Note: the PDK is modified. The flow below ran on IHP SG13G2 with a modified .lib file, in which the cells' delays, pin capacitances and power were randomly rescaled. The results are therefore not those of the original IHP SG13G2. The other PDK files (.lef, .gds, wire RC) are unchanged.

File: src/rtl/lsu_ctrl.sv
// -----------------------------------------------------------------------------
// lsu_ctrl -- load/store unit controller between the pipeline and a single-port
// data memory with combinational read data.
//
// Each accepted request is checked for a legal size, natural alignment and a
// data-memory window hit. A legal request makes one memory access. An illegal
// one goes straight to an error response. The response is held until the
// consumer takes it.
//
// Ports
//   clk_i, rst_ni        clock, asynchronous active-low reset
//   req_valid_i/ready_o  request handshake (ready only while idle)
//   req_we_i             1 = store, 0 = load
//   req_size_i           00 byte, 01 half, 10 word, 11 illegal
//   req_unsigned_i       zero-extend loaded byte/half
//   req_addr_i           byte address
//   req_wdata_i          right-aligned store data
//   rsp_valid_o/ready_i  response handshake
//   rsp_rdata_o          extended load data (0 for stores and errors)
//   rsp_err_o            misaligned, illegal size or out-of-window
//   dmem_*               data-memory native port, active only in ACCESS
// -----------------------------------------------------------------------------
package memory_pkg;
  localparam logic [31:0] MAP_DMEM_BASE   = 32'h0001_0000;
  localparam logic [31:0] DMEM_SIZE_BYTES = 32'h0000_1000;
endpackage

// state  | meaning
// -------+-----------------------------------------------------------
// IDLE   | ready for a request; request fields captured on accept
// ACCESS | single-cycle data-memory access; load data captured
// RESP   | response held on rsp_* until rsp_ready_i
module lsu_ctrl #(
  parameter logic [31:0] DMEM_BASE = memory_pkg::MAP_DMEM_BASE,
  parameter logic [31:0] DMEM_SIZE = memory_pkg::DMEM_SIZE_BYTES
) (
  input  logic        clk_i,
  input  logic        rst_ni,
  input  logic        req_valid_i,
  output logic        req_ready_o,
  input  logic        req_we_i,
  input  logic [1:0]  req_size_i,
  input  logic        req_unsigned_i,
  input  logic [31:0] req_addr_i,
  input  logic [31:0] req_wdata_i,
  output logic        rsp_valid_o,
  input  logic        rsp_ready_i,
  output logic [31:0] rsp_rdata_o,
  output logic        rsp_err_o,
  output logic        dmem_req_o,
  output logic        dmem_we_o,
  output logic [3:0]  dmem_be_o,
  output logic [31:0] dmem_addr_o,
  output logic [31:0] dmem_wdata_o,
  input  logic [31:0] dmem_rdata_i
);

  localparam logic [1:0] IDLE   = 2'd0;
  localparam logic [1:0] ACCESS = 2'd1;
  localparam logic [1:0] RESP   = 2'd2;

  localparam logic [1:0] SZ_BYTE = 2'b00;
  localparam logic [1:0] SZ_HALF = 2'b01;
  localparam logic [1:0] SZ_WORD = 2'b10;
  localparam logic [1:0] SZ_BAD  = 2'b11;

  logic [1:0]  state_q, state_d;
  logic        accept;

  logic        we_q;
  logic [1:0]  size_q;
  logic        uns_q;
  logic [31:0] addr_q;
  logic [31:0] wdata_q;
  logic        err_q;
  logic [31:0] rdata_q;

  // Request checks, evaluated on the live request fields.
  logic        size_bad;
  logic        misaligned;
  logic        out_of_window;
  logic        req_err;
  logic [32:0] addr_ext;
  logic [32:0] win_lo;
  logic [32:0] win_hi;

  // Access-cycle datapath.
  logic [3:0]  store_be;
  logic [31:0] store_lanes;
  logic [31:0] rd_byte_sh;
  logic [31:0] rd_half_sh;
  logic [31:0] load_ext;
  logic        in_access;

  assign req_ready_o = (state_q == IDLE);
  assign accept      = req_valid_i && req_ready_o;

  // One extra bit so BASE+SIZE at the top of the address space cannot wrap.
  assign addr_ext = {1'b0, req_addr_i};
  assign win_lo   = {1'b0, DMEM_BASE};
  assign win_hi   = {1'b0, DMEM_BASE} + {1'b0, DMEM_SIZE};

  assign size_bad      = (req_size_i == SZ_BAD);
  assign misaligned    = ((req_size_i == SZ_HALF) && req_addr_i[0]) ||
                         ((req_size_i == SZ_WORD) && (req_addr_i[1:0] != 2'b00));
  assign out_of_window = (addr_ext < win_lo) || (addr_ext >= win_hi);
  assign req_err       = size_bad || misaligned || out_of_window;

  always_comb begin
    state_d = state_q;
    unique case (state_q)
      IDLE: begin
        if (accept) begin
          state_d = req_err ? RESP : ACCESS;
        end
      end
      ACCESS: state_d = RESP;
      RESP: begin
        if (rsp_ready_i) begin
          state_d = IDLE;
        end
      end
      default: state_d = IDLE;
    endcase
  end

  always_ff @(posedge clk_i or negedge rst_ni) begin
    if (!rst_ni) begin
      state_q <= IDLE;
    end else begin
      state_q <= state_d;
    end
  end

  // Request fields are only written on accept, so anything on req_* while
  // busy is ignored.
  always_ff @(posedge clk_i or negedge rst_ni) begin
    if (!rst_ni) begin
      we_q    <= 1'b0;
      size_q  <= 2'b00;
      uns_q   <= 1'b0;
      addr_q  <= 32'h0;
      wdata_q <= 32'h0;
      err_q   <= 1'b0;
    end else if (accept) begin
      we_q    <= req_we_i;
      size_q  <= req_size_i;
      uns_q   <= req_unsigned_i;
      addr_q  <= req_addr_i;
      wdata_q <= req_wdata_i;
      err_q   <= req_err;
    end
  end

  // Store byte enables and lane replication. The memory picks the lanes it
  // needs using the enables.
  always_comb begin
    store_be    = 4'b1111;
    store_lanes = wdata_q;
    unique case (size_q)
      SZ_BYTE: begin
        store_be    = 4'b0001 << addr_q[1:0];
        store_lanes = {4{wdata_q[7:0]}};
      end
      SZ_HALF: begin
        store_be    = addr_q[1] ? 4'b1100 : 4'b0011;
        store_lanes = {2{wdata_q[15:0]}};
      end
      default: begin
        store_be    = 4'b1111;
        store_lanes = wdata_q;
      end
    endcase
  end

  // Load alignment: shift the addressed lane down to bit 0, then extend.
  assign rd_byte_sh = dmem_rdata_i >> {addr_q[1:0], 3'b000};
  assign rd_half_sh = dmem_rdata_i >> {addr_q[1], 4'b0000};

  always_comb begin
    load_ext = dmem_rdata_i;
    unique case (size_q)
      SZ_BYTE: load_ext = {{24{~uns_q & rd_byte_sh[7]}}, rd_byte_sh[7:0]};
      SZ_HALF: load_ext = {{16{~uns_q & rd_half_sh[15]}}, rd_half_sh[15:0]};
      default: load_ext = dmem_rdata_i;
    endcase
  end

  // Response data: cleared on accept so that an error response reads 0, and
  // loaded from memory at the end of ACCESS (stores leave it at 0).
  always_ff @(posedge clk_i or negedge rst_ni) begin
    if (!rst_ni) begin
      rdata_q <= 32'h0;
    end else if (accept) begin
      rdata_q <= 32'h0;
    end else if (state_q == ACCESS) begin
      rdata_q <= we_q ? 32'h0 : load_ext;
    end
  end

  assign rsp_valid_o = (state_q == RESP);
  assign rsp_rdata_o = rsp_valid_o ? rdata_q : 32'h0;
  assign rsp_err_o   = rsp_valid_o && err_q;

  // The memory port is decoded from state, so an asynchronous reset in
  // ACCESS drops dmem_req_o right away and the write never reaches the
  // next edge.
  assign in_access    = (state_q == ACCESS);
  assign dmem_req_o   = in_access;
  assign dmem_we_o    = in_access && we_q;
  assign dmem_be_o    = in_access ? (we_q ? store_be : 4'b1111) : 4'b0000;
  assign dmem_addr_o  = in_access ? {addr_q[31:2], 2'b00} : 32'h0;
  assign dmem_wdata_o = (in_access && we_q) ? store_lanes : 32'h0;

endmodule
File: config.mk
export PLATFORM = ihp-sg13g2
export DESIGN_NAME = lsu_ctrl
export DESIGN_NICKNAME = d
export VERILOG_FILES = /design/src/rtl/lsu_ctrl.sv
export SDC_FILE = /design/constraint.sdc
export NUM_CORES = 1
export LEC_CHECK = 0
export BUFFER_PORTS_ARGS = -buffer_cell sg13g2_buf_1
export CAP_MARGIN = 20
export CORE_UTILIZATION = 23
export DETAILED_ROUTE_END_ITERATION = 10
export LIB_FILES = /design/modified/sg13g2_stdcell_typ_1p20V_25C.lib
export PLACE_DENSITY = 0.44
export SYNTH_ARGS = -nofsm -noshare
export SYNTH_HDL_FRONTEND = slang
export SYNTH_SLANG_ARGS = --single-unit
File: constraint.sdc
create_clock -name clk_i -period 1.45 [get_ports clk_i]
set_input_delay 0.145 -clock clk_i [delete_from_list [all_inputs] [get_ports clk_i]]
set_output_delay 0.145 -clock clk_i [all_outputs]
set_load 0.005 [all_outputs]
File: ihp-sg13g2_excerpts/config.mk
# Excerpt of ihp-sg13g2/config.mk
# The design's config.mk overrides what is set with ?=.
export DONT_USE_CELLS += \
sg13g2_lgcp_1 \
sg13g2_sighold \
sg13g2_slgcp_1 \
sg13g2_dfrbp_2
export CORE_MARGIN ?= 17.5
export PLACE_DENSITY ?= 0.65
export MIN_ROUTING_LAYER    ?= Metal2
export MAX_ROUTING_LAYER    ?= Metal5
File: ihp-sg13g2_excerpts/tech.lef
# Excerpt of ihp-sg13g2/lef/sg13g2_tech.lef
LAYER Metal2
  TYPE ROUTING ;
  DIRECTION VERTICAL ;
  PITCH 0.48 ;
  WIDTH 0.20 ;
END Metal2
LAYER Metal3
  TYPE ROUTING ;
  DIRECTION HORIZONTAL ;
  PITCH 0.42 ;
  WIDTH 0.20 ;
END Metal3
LAYER Metal4
  TYPE ROUTING ;
  DIRECTION VERTICAL ;
  PITCH 0.48 ;
  WIDTH 0.20 ;
END Metal4
LAYER Metal5
  TYPE ROUTING ;
  DIRECTION HORIZONTAL ;
  PITCH 0.42 ;
  WIDTH 0.20 ;
END Metal5
# Excerpt of ihp-sg13g2/lef/sg13g2_stdcell.lef
SITE CoreSite
  CLASS CORE ;
  SIZE 0.48 BY 3.78 ;
END CoreSite
File: ihp-sg13g2_excerpts/setRC.tcl
# Excerpt of ihp-sg13g2/setRC.tcl
# Resistance in kohm and capacitance in pF, per um of wire. Final timing uses extracted values instead.
set_layer_rc -layer Metal2 -resistance 2.53519E-03 -capacitance 1.69121E-04
set_layer_rc -layer Metal3 -resistance 1.54329E-03 -capacitance 1.82832E-04
set_layer_rc -layer Metal4 -resistance 6.31424E-04 -capacitance 1.66454E-04
set_layer_rc -layer Metal5 -resistance 6.84051E-04 -capacitance 8.57431E-05
set_wire_rc -signal -resistance 2.07259E-03 -capacitance 1.73072E-04
set_wire_rc -clock -resistance 2.48603E-03 -capacitance 1.44812E-04
File: ihp-sg13g2_excerpts/modified/cells.lib
/* modified .lib (not the original values) */
/* Excerpt of the modified library that the flow read. Cells: for some kinds of gate, the type with
   the most instances after synthesis of run 1. Some cells of the worst setup path after layout of
   run 1 are included. Delay tables are given for some arcs of that path, cut to the rows and
   columns near its slews and loads. Of an arc's conditions, only those that set its delay on the
   path are kept. Further tables are examples, with their first few index points only. Everything
   else is left out. */
/* /design/modified/sg13g2_stdcell_typ_1p20V_25C.lib (modified) */
library (sg13g2_stdcell_typ_1p20V_25C) {
  delay_model : table_lookup;
  capacitive_load_unit (1,pf);
  leakage_power_unit : "1pW";
  time_unit : "1ns";
  voltage_unit : "1V";
  input_threshold_pct_fall : 50;
  input_threshold_pct_rise : 50;
  nom_voltage : 1.2;
  output_threshold_pct_fall : 50;
  output_threshold_pct_rise : 50;
  slew_lower_threshold_pct_fall : 20;
  slew_lower_threshold_pct_rise : 20;
  slew_upper_threshold_pct_fall : 80;
  slew_upper_threshold_pct_rise : 80;
  power_lut_template (POWER_7x7ds1) {
    variable_1 : input_transition_time;
    variable_2 : total_output_net_capacitance;
  }
  lu_table_template (TIMING_DELAY_7x7ds1) {
    variable_1 : input_net_transition;
    variable_2 : total_output_net_capacitance;
  }
  power_lut_template (passive_POWER_7x1ds1) {
    variable_1 : input_transition_time;
  }
  cell (sg13g2_a21oi_1) {
    area : 9.072;
    cell_leakage_power : 84.713;
    pin (Y) {
      direction : "output";
      function : "!((A1*A2)+B1)";
      timing () {
        related_pin : "A1";
        timing_sense : negative_unate;
        timing_type : combinational;
        cell_rise (TIMING_DELAY_7x7ds1) {
          index_1 ("0.0186, 0.0966");
          index_2 ("0.001, 0.0234, 0.039");
          values ( \
            "0.0436265, 0.166194, 0.249924", \
            "0.0675625, 0.196381, 0.280506" \
          );
        }
      }
    }
    pin (A1) {
      direction : "input";
      capacitance : 0.00283308;
    }
    pin (A2) {
      direction : "input";
      capacitance : 0.00286652;
    }
    pin (B1) {
      direction : "input";
      capacitance : 0.00270559;
    }
  }
  cell (sg13g2_and2_1) {
    area : 9.072;
    cell_leakage_power : 181.645;
    pin (X) {
      direction : "output";
      function : "(A*B)";
      timing () {
        related_pin : "B";
        timing_sense : positive_unate;
        timing_type : combinational;
        cell_fall (TIMING_DELAY_7x7ds1) {
          index_1 ("0.0186, 0.0966");
          index_2 ("0.001, 0.0234");
          values ( \
            "0.0725049, 0.139199", \
            "0.114892, 0.18292" \
          );
        }
      }
      internal_power () {
        related_pin : "B";
        rise_power (POWER_7x7ds1) {
          index_1 ("0.0186, 0.0966, 0.174");
          index_2 ("0.001, 0.0234");
          values ( \
            "0.0113632, 0.0119484", \
            "0.0110047, 0.0115286", \
            "0.0109394, 0.0113761" \
          );
        }
      }
    }
    pin (A) {
      direction : "input";
      capacitance : 0.00277139;
    }
    pin (B) {
      direction : "input";
      capacitance : 0.00276437;
    }
  }
  cell (sg13g2_buf_1) {
    area : 7.2576;
    cell_leakage_power : 118.039;
    pin (X) {
      direction : "output";
      function : "A";
    }
    pin (A) {
      direction : "input";
      capacitance : 0.00208232;
    }
  }
  cell (sg13g2_buf_4) {
    area : 14.5152;
    pin (X) {
      direction : "output";
      function : "A";
      timing () {
        related_pin : "A";
        timing_sense : positive_unate;
        timing_type : combinational;
        cell_rise (TIMING_DELAY_7x7ds1) {
          index_1 ("0.0966, 0.174, 0.3294");
          index_2 ("0.001, 0.0936");
          values ( \
            "0.129446, 0.217757", \
            "0.163379, 0.254534", \
            "0.213918, 0.311244" \
          );
        }
      }
    }
    pin (A) {
      direction : "input";
      capacitance : 0.00340598;
    }
  }
  cell (sg13g2_dfrbpq_1) {
    area : 48.9888;
    cell_leakage_power : 541.147;
    pin (Q) {
      direction : "output";
      function : "IQ";
    }
    pin (CLK) {
      direction : "input";
      capacitance : 0.0034898;
      internal_power () {
        rise_power (passive_POWER_7x1ds1) {
          index_1 ("0.0186, 0.0966");
          values ( \
            "0.0117096, 0.0113001" \
          );
        }
      }
    }
    pin (D) {
      direction : "input";
      capacitance : 0.00178872;
    }
    pin (RESET_B) {
      direction : "input";
      capacitance : 0.00640919;
    }
    ff (IQ,IQN) {
      clear : "RESET_B'";
      clocked_on : "CLK";
      next_state : "D";
    }
  }
  cell (sg13g2_dfrbpq_2) {
    area : 50.8032;
    pin (Q) {
      direction : "output";
      function : "IQ";
      timing () {
        related_pin : "CLK";
        timing_sense : non_unate;
        timing_type : rising_edge;
        cell_rise (TIMING_DELAY_7x7ds1) {
          index_1 ("0.0186, 0.0966, 0.174");
          index_2 ("0.001, 0.0468");
          values ( \
            "0.1993, 0.284702", \
            "0.243983, 0.329374", \
            "0.274551, 0.359923" \
          );
        }
      }
    }
    pin (CLK) {
      direction : "input";
      capacitance : 0.00350162;
    }
    pin (D) {
      direction : "input";
      capacitance : 0.00179333;
    }
    pin (RESET_B) {
      direction : "input";
      capacitance : 0.00646471;
    }
    ff (IQ,IQN) {
      clear : "RESET_B'";
      clocked_on : "CLK";
      next_state : "D";
    }
  }
  cell (sg13g2_inv_1) {
    area : 5.4432;
    cell_leakage_power : 53.5527;
    pin (Y) {
      direction : "output";
      function : "!(A)";
      timing () {
        related_pin : "A";
        timing_sense : negative_unate;
        timing_type : combinational;
        cell_rise (TIMING_DELAY_7x7ds1) {
          index_1 ("0.0186, 0.0966");
          index_2 ("0.001, 0.0234, 0.039");
          values ( \
            "0.0324922, 0.134137, 0.202456", \
            "0.0629368, 0.201259, 0.2723" \
          );
        }
      }
    }
    pin (A) {
      direction : "input";
      capacitance : 0.00272408;
    }
  }
  cell (sg13g2_mux2_1) {
    area : 18.144;
    cell_leakage_power : 192.144;
    pin (X) {
      direction : "output";
      function : "(!S*A0)+(S*A1)";
      internal_power () {
        related_pin : "S";
        rise_power (POWER_7x7ds1) {
          index_1 ("0.0186, 0.0966");
          index_2 ("0.001, 0.0234");
          values ( \
            "0.00807833, 0.00841706", \
            "0.00799703, 0.00831859" \
          );
        }
      }
    }
    pin (A0) {
      direction : "input";
      capacitance : 0.00322544;
    }
    pin (A1) {
      direction : "input";
      capacitance : 0.00334615;
    }
    pin (S) {
      direction : "input";
      capacitance : 0.00585836;
    }
  }
  cell (sg13g2_mux4_1) {
    area : 38.1024;
    pin (X) {
      direction : "output";
      function : "(A0*(!S0*!S1))+(A1*(S0*!S1))+(A2*(!S0*S1))+(A3*(S0*S1))";
      timing () {
        related_pin : "S0";
        timing_sense : negative_unate;
        timing_type : combinational;
        when : "(A2 * !A3 * S1)";
        cell_fall (TIMING_DELAY_7x7ds1) {
          index_1 ("0.0186, 0.0966, 0.174");
          index_2 ("0.001, 0.0234");
          values ( \
            "0.33122, 0.468824", \
            "0.398528, 0.535893", \
            "0.441464, 0.57868" \
          );
        }
      }
    }
    pin (A0) {
      direction : "input";
      capacitance : 0.00322758;
    }
    pin (A1) {
      direction : "input";
      capacitance : 0.0032013;
    }
    pin (A2) {
      direction : "input";
      capacitance : 0.00322602;
    }
    pin (A3) {
      direction : "input";
      capacitance : 0.00329766;
    }
    pin (S0) {
      direction : "input";
      capacitance : 0.00956858;
    }
    pin (S1) {
      direction : "input";
      capacitance : 0.00582094;
    }
  }
  cell (sg13g2_nand2_1) {
    area : 7.2576;
    cell_leakage_power : 96.6823;
    pin (Y) {
      direction : "output";
      function : "!(A*B)";
    }
    pin (A) {
      direction : "input";
      capacitance : 0.00305909;
    }
    pin (B) {
      direction : "input";
      capacitance : 0.00315681;
    }
  }
  cell (sg13g2_nand2_2) {
    area : 10.8864;
    pin (Y) {
      direction : "output";
      function : "!(A*B)";
      timing () {
        related_pin : "A";
        timing_sense : negative_unate;
        timing_type : combinational;
        cell_fall (TIMING_DELAY_7x7ds1) {
          index_1 ("0.0966, 0.174, 0.3294");
          index_2 ("0.001, 0.0468, 0.078");
          values ( \
            "0.046231, 0.161391, 0.225331", \
            "0.0574364, 0.195551, 0.263414", \
            "0.0725187, 0.249296, 0.328629" \
          );
        }
      }
    }
    pin (A) {
      direction : "input";
      capacitance : 0.00592712;
    }
    pin (B) {
      direction : "input";
      capacitance : 0.00605592;
    }
  }
  cell (sg13g2_nor2_1) {
    area : 7.2576;
    cell_leakage_power : 86.2404;
    pin (Y) {
      direction : "output";
      function : "!(A+B)";
      timing () {
        related_pin : "A";
        timing_sense : negative_unate;
        timing_type : combinational;
        cell_rise (TIMING_DELAY_7x7ds1) {
          index_1 ("0.0186, 0.0966");
          index_2 ("0.001, 0.0234, 0.039");
          values ( \
            "0.0536933, 0.221334, 0.336251", \
            "0.0839816, 0.261171, 0.376475" \
          );
        }
      }
    }
    pin (A) {
      direction : "input";
      capacitance : 0.00349678;
    }
    pin (B) {
      direction : "input";
      capacitance : 0.00335692;
    }
  }
  cell (sg13g2_o21ai_1) {
    area : 9.072;
    cell_leakage_power : 96.2464;
    pin (Y) {
      direction : "output";
      function : "!((A1+A2)*B1)";
      timing () {
        related_pin : "A2";
        timing_sense : negative_unate;
        timing_type : combinational;
        cell_rise (TIMING_DELAY_7x7ds1) {
          index_1 ("0.0186, 0.0966");
          index_2 ("0.001, 0.0234, 0.039");
          values ( \
            "0.0836318, 0.309401, 0.462942", \
            "0.125693, 0.360349, 0.514394" \
          );
        }
      }
    }
    pin (A1) {
      direction : "input";
      capacitance : 0.00316926;
    }
    pin (A2) {
      direction : "input";
      capacitance : 0.00314016;
    }
    pin (B1) {
      direction : "input";
      capacitance : 0.00301705;
    }
  }
  cell (sg13g2_tielo) {
    area : 7.2576;
    cell_leakage_power : 61.3189;
    pin (L_LO) {
      direction : "output";
      function : "0";
    }
  }
}
Results with the modified .lib:
[Cells and area after synthesis of run 1, for the excerpt's cell types]
Instances and area
  dfrbpq_1: count 103, total area 5045.8 sq um
  and2_1: count 92, total area 834.6 sq um
  mux2_1: count 85, total area 1542.2 sq um
  nand2_1: count 59, total area 428.2 sq um
  a21oi_1: count 39, total area 353.8 sq um
  buf_1: count 26, total area 188.7 sq um
  o21ai_1: count 23, total area 208.7 sq um
  nor2_1: count 13, total area 94.3 sq um
  nand2_2: count 11, total area 119.8 sq um
  inv_1: count 6, total area 32.7 sq um
  buf_4: count 5, total area 72.6 sq um
  mux4_1: count 1, total area 38.1 sq um
  tielo: count 1, total area 7.3 sq um
  types not in the excerpt (17): count 92, total area 1066.3 sq um
  all cells: count 556, total area 10033.0 sq um

[Worst setup path after layout of run 1, arc by arc]
Extracted parasitics: loads include the wires, and delays are computed at the effective capacitance, not at the whole load.
Start of the path
  path kind: reg-to-reg
  launch clock arrival: 0.3380 ns
Arcs
  dfrbpq_2: timing arc CLK->Q, edges rise->rise, wire delay to the input 0.0000 ns, slew at the input 0.0377 ns, output load 0.0180 pF, cell delay 0.2420 ns, arrival at the output 0.5800 ns
  buf_8: timing arc A->X, edges rise->rise, wire delay to the input 0.0001 ns, slew at the input 0.0585 ns, output load 0.0132 pF, cell delay 0.0920 ns, arrival at the output 0.6720 ns
  mux4_1: timing arc S0->X, edges rise->fall, wire delay to the input 0.0001 ns, slew at the input 0.0252 ns, output load 0.0083 pF, cell delay 0.3816 ns, arrival at the output 1.0538 ns
  and2_1: timing arc B->X, edges fall->fall, wire delay to the input 0.0001 ns, slew at the input 0.0898 ns, output load 0.0039 pF, cell delay 0.1201 ns, arrival at the output 1.1739 ns
  o21ai_1: timing arc A2->Y, edges fall->rise, wire delay to the input 0.0000 ns, slew at the input 0.0302 ns, output load 0.0113 pF, cell delay 0.1946 ns, arrival at the output 1.3686 ns
  buf_4: timing arc A->X, edges rise->rise, wire delay to the input 0.0001 ns, slew at the input 0.2041 ns, output load 0.0736 pF, cell delay 0.2439 ns, arrival at the output 1.6127 ns
  nand2_2: timing arc A->Y, edges rise->fall, wire delay to the input 0.0024 ns, slew at the input 0.1064 ns, output load 0.0046 pF, cell delay 0.0571 ns, arrival at the output 1.6721 ns
End of the path
  data arrival time: 1.6722 ns
  data required time: 1.6498 ns
  path slack: -0.0224 ns

Results with the modified .lib:
==> impl_metrics.ini, run 1 <==
[min_path]
hp-class = in2reg

[synth]
yosysSeqAreaShare_pct = 50.3
synth_cell_types = 30
synthTopCellsByArea = dfrbpq_1 (50%), mux2_1 (15%), and2_1 (8.3%), nand2_1 (4.3%), a21oi_1 (3.5%)
yosysTopAreaCell = dfrbpq_1
synth_top_area_share_pct = 50.3
ys_seq_elements = 103
synth.most_common_cell = dfrbpq_1
syn_area_per_cell_sq_um = 18.0
synthCells = 556
synth_top_cells_by_count = dfrbpq_1 (103), and2_1 (92), mux2_1 (85), nand2_1 (59), a21oi_1 (39)
syn-cell-area_sq_mm = 0.0100
synth_warnings = 1
synth_ff_type = dfrbpq_1

[sta]
worst_pin_slew_ns = 0.308
rsz0062_at_grt = yes
setup_ws_ns = -0.0223
finalHoldViolations = 0
period_share_pct = 102
holdWs_ns = 0.0679
maxSlewHeadroom_pct = 87.7
layout_min_cycle_time_ns = 1.47
drv_fanout = 1
slew_viol_final = 0
fmax_mhz = 679
fin_skew_ns = 0.00298
finalSetupViolCount = 16

[global_route]
overflow = 0
track_usage_pct = 6.25
grt_pass1_vias = 5340
grt_max_degree = 17
antenna_found_initial = 0
grt_pass1_wl_um = 40800

[detailed_routing]
detailedRoute.firstPassIterationCount = 4
dr.first_iter.drc_count = 251
via_per_inst = 5.64
drtAntennaViolNets = 0
detail_route.wl_per_cell_um = 32.9
drc = 0
vias = 4850
routed_wl_um = 28300

[clock_network]
cts_tree = done
clock_latency_ns = 0.34
ctsHtreeMaxLevel = 4
clk_root_buffer_cell = buf_8
clk_path_buf_depth = 2
cts_made_buffers = 17
holdBufCountCts = 0
clk_pin_slew_worst_paths_ns = 0.04
clock-sinks = 103

[critical_path]
criticalPathCategory = reg2reg
worstPathCellList = buf_8, mux4_1, and2_1, o21ai_1, buf_4, nand2_2
critPathMaxFanout = 8
start_kind = register
end_kind = register
crit_path_top_delay_cell = mux4_1
critical-path-max-stage-delay_ns = 0.38
required_ns = 1.65
crit_arrival_ns = 1.67

[floorplanning]
dieArea_sq_mm = 0.0595
fp.dieH_um = 244
io_pins = 209
num_rows = 54
start_util_pct = 23.6
tapCellCount = 0
chipWidth_um = 244
coreArea_sq_mm = 0.0425

[place]
post-place-cells = 812
gp_congestion = 0.559
dp_hpwl_um = 23000
port_buffers = 206
dpl_worst_slack_ns = 0.0159

[run_status]
status = finished, violations left
violations = max-fanout violations, negative setup slack

[final_layout]
fill_cells = 2826
synthToLayoutAreaGrowth_pct = 37.8
n_antenna_cell = 0
drive_gt1_share_pct = 22.0
nNetsFinal = 957
final_cells = 860
final_util_pct = 32.5

[pwr]
ir_drop_v = 0.00718
p_leak_nw = 2000
power_w = 0.00857
p_per_area_mw_per_mm2 = 620

[run]
maxCapViolations = 0
[timing repair]
action                                 CTS  global route
resized for setup                       79            79
pin swaps                               10            21
endpoints found under the hold margin    0             0
setup buffers                           13            12
setup endpoints to repair               89           118
[sequential cells by signal, summed over array words and instances (netlist names)]
signal	count
we_q	1
size_q	2
uns_q	1
addr_q	32
state_q	2
rdata_q	32
wdata_q	32
err_q	1
[path summary, 6_finish.rpt]
| check | from | endpoint | slack (ns) | cells after the start |
|---|---|---|---|---|
| max | addr_q[1] | rdata_q[22] | -0.02 | 6 |
| min | dmem_rdata_i[17] | rdata_q[17] | 0.07 | 3 |
| max reg2reg | addr_q[1] | rdata_q[22] | -0.02 | 6 |
| min reg2reg | rdata_q[4] | rdata_q[4] | 0.35 | 2 |
| max in group asynchronous | rst_ni | rdata_q[24] | 0.77 | 3 |
| min in group asynchronous | rst_ni | wdata_q[31] | 0.33 | 2 |
[area by class of cell]
type,count,area (sq um),area share (%)
Sequential cell,103,5060,36.6
Multi-Input combinational cell,398,4610,33.3
Timing Repair Buffer,322,3170,23.0
Clock buffer,26,880,6.37
Inverter,9,87.1,0.630
Tie cell,2,14.5,0.105
[power by group]
group | total [W] | internal (W) | switching [W]
combinational | 0.00138 | 0.000722 | 0.000661
sequential | 0.00483 | 0.00461 | 0.000224
clock | 0.00236 | 0.00141 | 0.000944
[cells by family (layout without fill, tap and decap cells)]
group	Yosys count	in the layout	synth area share, %
other	1	2	0.0723
AND/OR/NAND/NOR	226	226	20.2
buffers and inverters	54	357	5.21
AO/OA/AOI/OAI	86	86	8.49
flip-flops	103	103	50.3
multiplexers	86	86	15.8
[routing by layer]
metal   global-route usage [%]  wire length, um  vias up
Metal5                       0                0        -
Metal4                  0.0513              237        0
Metal3                    10.8            13400       35
Metal2                    14.5            14700     2240
Metal1                       -                -     2575
[through the flow]
| stage | cell area, sq um | setup TNS [ns] |
|---|---|---|
| after detailed placement | 11900 | 0 |
| final | 13800 | -0.182 |
| after global placement | 11900 | 0 |
| after floorplan | 10000 | 0 |
| after global routing | 13800 | -3.38 |
| after CTS | 13300 | -1.65 |
[worst max-delay path: cells and delay by family, from the launching register on]
kind,cells,cell delay (ns)
muxes,1,0.38
and+or+nand+nor,2,0.18
AOI/OAI and AO/OA,1,0.19
DFF,1,0.24
buffers and inverters,2,0.33
[cells in the final DEF, fill, tap and decap left out, types with 2 or more instances in the layout]
cell type  instances
buf_2             63
buf_16            24
o21ai_1           23
nand2_1           51
nor4_1             5
nand2b_1           9
nor2b_1            2
mux2_1            85
nand3b_1           8
nand4_1            2
and3_1             7
inv_4              2
dfrbpq_2           7
buf_4             17
inv_8              2
and2_1            92
a21oi_1           25
buf_1            221
nor2_1             4
inv_1              4
a21oi_2           14
dfrbpq_1          96
nand2_2           19
nor3_1             2
a221oi_1           8
a22oi_1           16
tielo              2
nand3_1            8
nor2_2            11
nor2b_2            4
buf_8             23
Note: power is estimated with default switching activity, not from simulation.
==> inputs of run 2 (changes only) <==
- CTS_BUF_LIST: unset -> sg13g2_buf_8
Results with the modified .lib:
==> run 2 against run 1 <==
  * The flow finishes with violations (max-fanout violations)
  * Largest cell class unchanged
  * Non-clock buffer count is 8 lower
  * Highest routed layer is now Metal5
  * Die area is the same
  * Via count about the same
  * Cell area down 5.3%
  * Register-to-register slack gained 0.05 ns
  * Setup slack better by 0.048 ns
  * Routed wire length fell by 0.30%
  * Clock-buffer cell count shrank 9
  * Maximum frequency is 3.3% higher
  * Combinational power decreased by 3%
==> impl_metrics.ini, run 2 (synthesis gave the netlist of run 1 again) <==
[detailed_routing]
drc = 0
routed_wl_um = 28200
vias = 4846
dr.first_iter.drc_count = 209
detail_route.wl_per_cell_um = 33.1
via_per_inst = 5.69
detailedRoute.firstPassIterationCount = 4
drtAntennaViolNets = 0

[place]
dp_hpwl_um = 23000
post-place-cells = 812
gp_congestion = 0.559
port_buffers = 206

[critical_path]
end_kind = register
crit_path_top_delay_cell = mux4_1
critPathMaxFanout = 8
required_ns = 1.59
start_kind = register
criticalPathCategory = reg2reg
worstPathCellList = mux4_1, and2_1, o21ai_1, buf_4, nand2_2
crit_family = multiplexers
critical-path-max-stage-delay_ns = 0.42
crit_arrival_ns = 1.56
crit_buf_inv = 1

[pwr]
power_w = 0.00765
netSwitchingPower_w = 0.00169
p_leak_nw = 2020
comb_power_share_pct = 17.5
pwr-share-clk_pct = 19.4
p_per_area_mw_per_mm2 = 584
p_seq_share_pct = 63.1
swShare_pct = 22.1
ir_drop_v = 0.0152
intPower_w = 0.00595

[floorplanning]
chipWidth_um = 244
io_pins = 209
start_util_pct = 23.6
fp.dieH_um = 244
dieArea_sq_mm = 0.0595
num_rows = 54
coreArea_sq_mm = 0.0425
tapCellCount = 0

[global_route]
grt_max_degree = 17
antenna_found_initial = 0
grt_pass1_vias = 5302
track_usage_pct = 6.23
overflow = 0
grt_pass1_wl_um = 40500

[final_layout]
drive_gt1_share_pct = 17.5
mostFrequentLayoutCells = buf_1 (235), dfrbpq_1 (97), and2_1 (92), mux2_1 (85), nand2_1 (52)
fill_cells = 2894
reg.largest.list = addr_q x32, rdata_q x32, wdata_q x32
n_antenna_cell = 0
layout_commonest_cell = buf_1
synthToLayoutAreaGrowth_pct = 30.5
final_cells = 852
nNetsFinal = 949

[clock_network]
clock_latency_ns = 0.28
ctsHtreeMaxLevel = 4
cts_made_buffers = 17
cts_tree = done
holdBufCountCts = 0
clk_path_buf_depth = 2
clk_root_buffer_cell = buf_8
clk_pin_slew_worst_paths_ns = 0.05
clock-sinks = 103

[min_path]
hp-class = in2reg

[sta]
holdWs_ns = 0.131
fmax_mhz = 702
rsz0062_at_grt = yes
period_share_pct = 98.3
worst_pin_slew_ns = 0.313
finalSetupViolCount = 0
fin_skew_ns = 0.00607
finalHoldViolations = 0
maxSlewHeadroom_pct = 87.5
drv_fanout = 1
setup_tns_ns = 0
slew_viol_final = 0
layout_min_cycle_time_ns = 1.42

[run]
maxCapViolations = 0

[run_status]
status = finished, violations left
violations = max-fanout violations
==> run 2: worst reg2reg max path, stage by stage, from the launching register on <==
cell and delay (ns):
dfrbpq_2 0.25, mux4_1 0.42, and2_1 0.12, o21ai_1 0.19, buf_4 0.24, nand2_2 0.06
==> run 2: path summary, 6_finish.rpt <==
kind	slack, ns	to	start	cells after the start
worst min register to register	0.35	rdata_q[4]	rdata_q[4]	2
worst min-delay path	0.13	rdata_q[22]	dmem_rdata_i[22]	3
worst max register to register	0.03	rdata_q[31]	addr_q[1]	5
min in group asynchronous	0.41	wdata_q[31]	rst_ni	2
worst max-delay path	0.03	rdata_q[31]	addr_q[1]	5
max in group asynchronous	0.70	rdata_q[29]	rst_ni	3
==> run 2: metal layers <==
layer   routed length [um]  track usage, %  up-vias
Metal1                   -               -     2556
Metal2               14300            14.6     2228
Metal3               13400            10.7       60
Metal4                 489               0        2
Metal5                  37               0        -
==> run 2: final cells by class <==
cell class	instances	area (sq um)	area share, %
Clock buffer	17	401	3.06
Multi-Input combinational cell	398	4570	34.9
Tie cell	2	14.5	0.111
Timing Repair Buffer	314	2920	22.3
Clock inverter	9	49.0	0.374
Inverter	9	78.0	0.596
Sequential cell	103	5060	38.6
==> run 2: power groups by stage <==
stage	logic [W]	registers (W)	clock network, W
after global placement	0.00121	0.00487	0
after CTS	0.00125	0.00483	0.00154
final	0.00134	0.00482	0.00149
after detailed placement	0.00121	0.00486	0
after global routing	0.00147	0.00487	0.00165
after floorplan	0.000848	0.00476	0
==> run 2: timing repair <==
action	4_1_cts	5_1_grt
pin swaps	2	20
resized for setup	41	72
gates cloned	0	0
setup buffers	4	10
endpoints found under the setup margin	64	116
==> run 2: through the flow <==
stage	instance area, sq um	setup slack (ns)	util, %
floorplan	10000	0.111	-
global placement	11900	0.0503	28.1
detailed placement	11900	0.0159	28.1
CTS	12600	-0.0281	29.6
global route	13100	-0.0964	30.8
finish	13100	0.0252	30.8
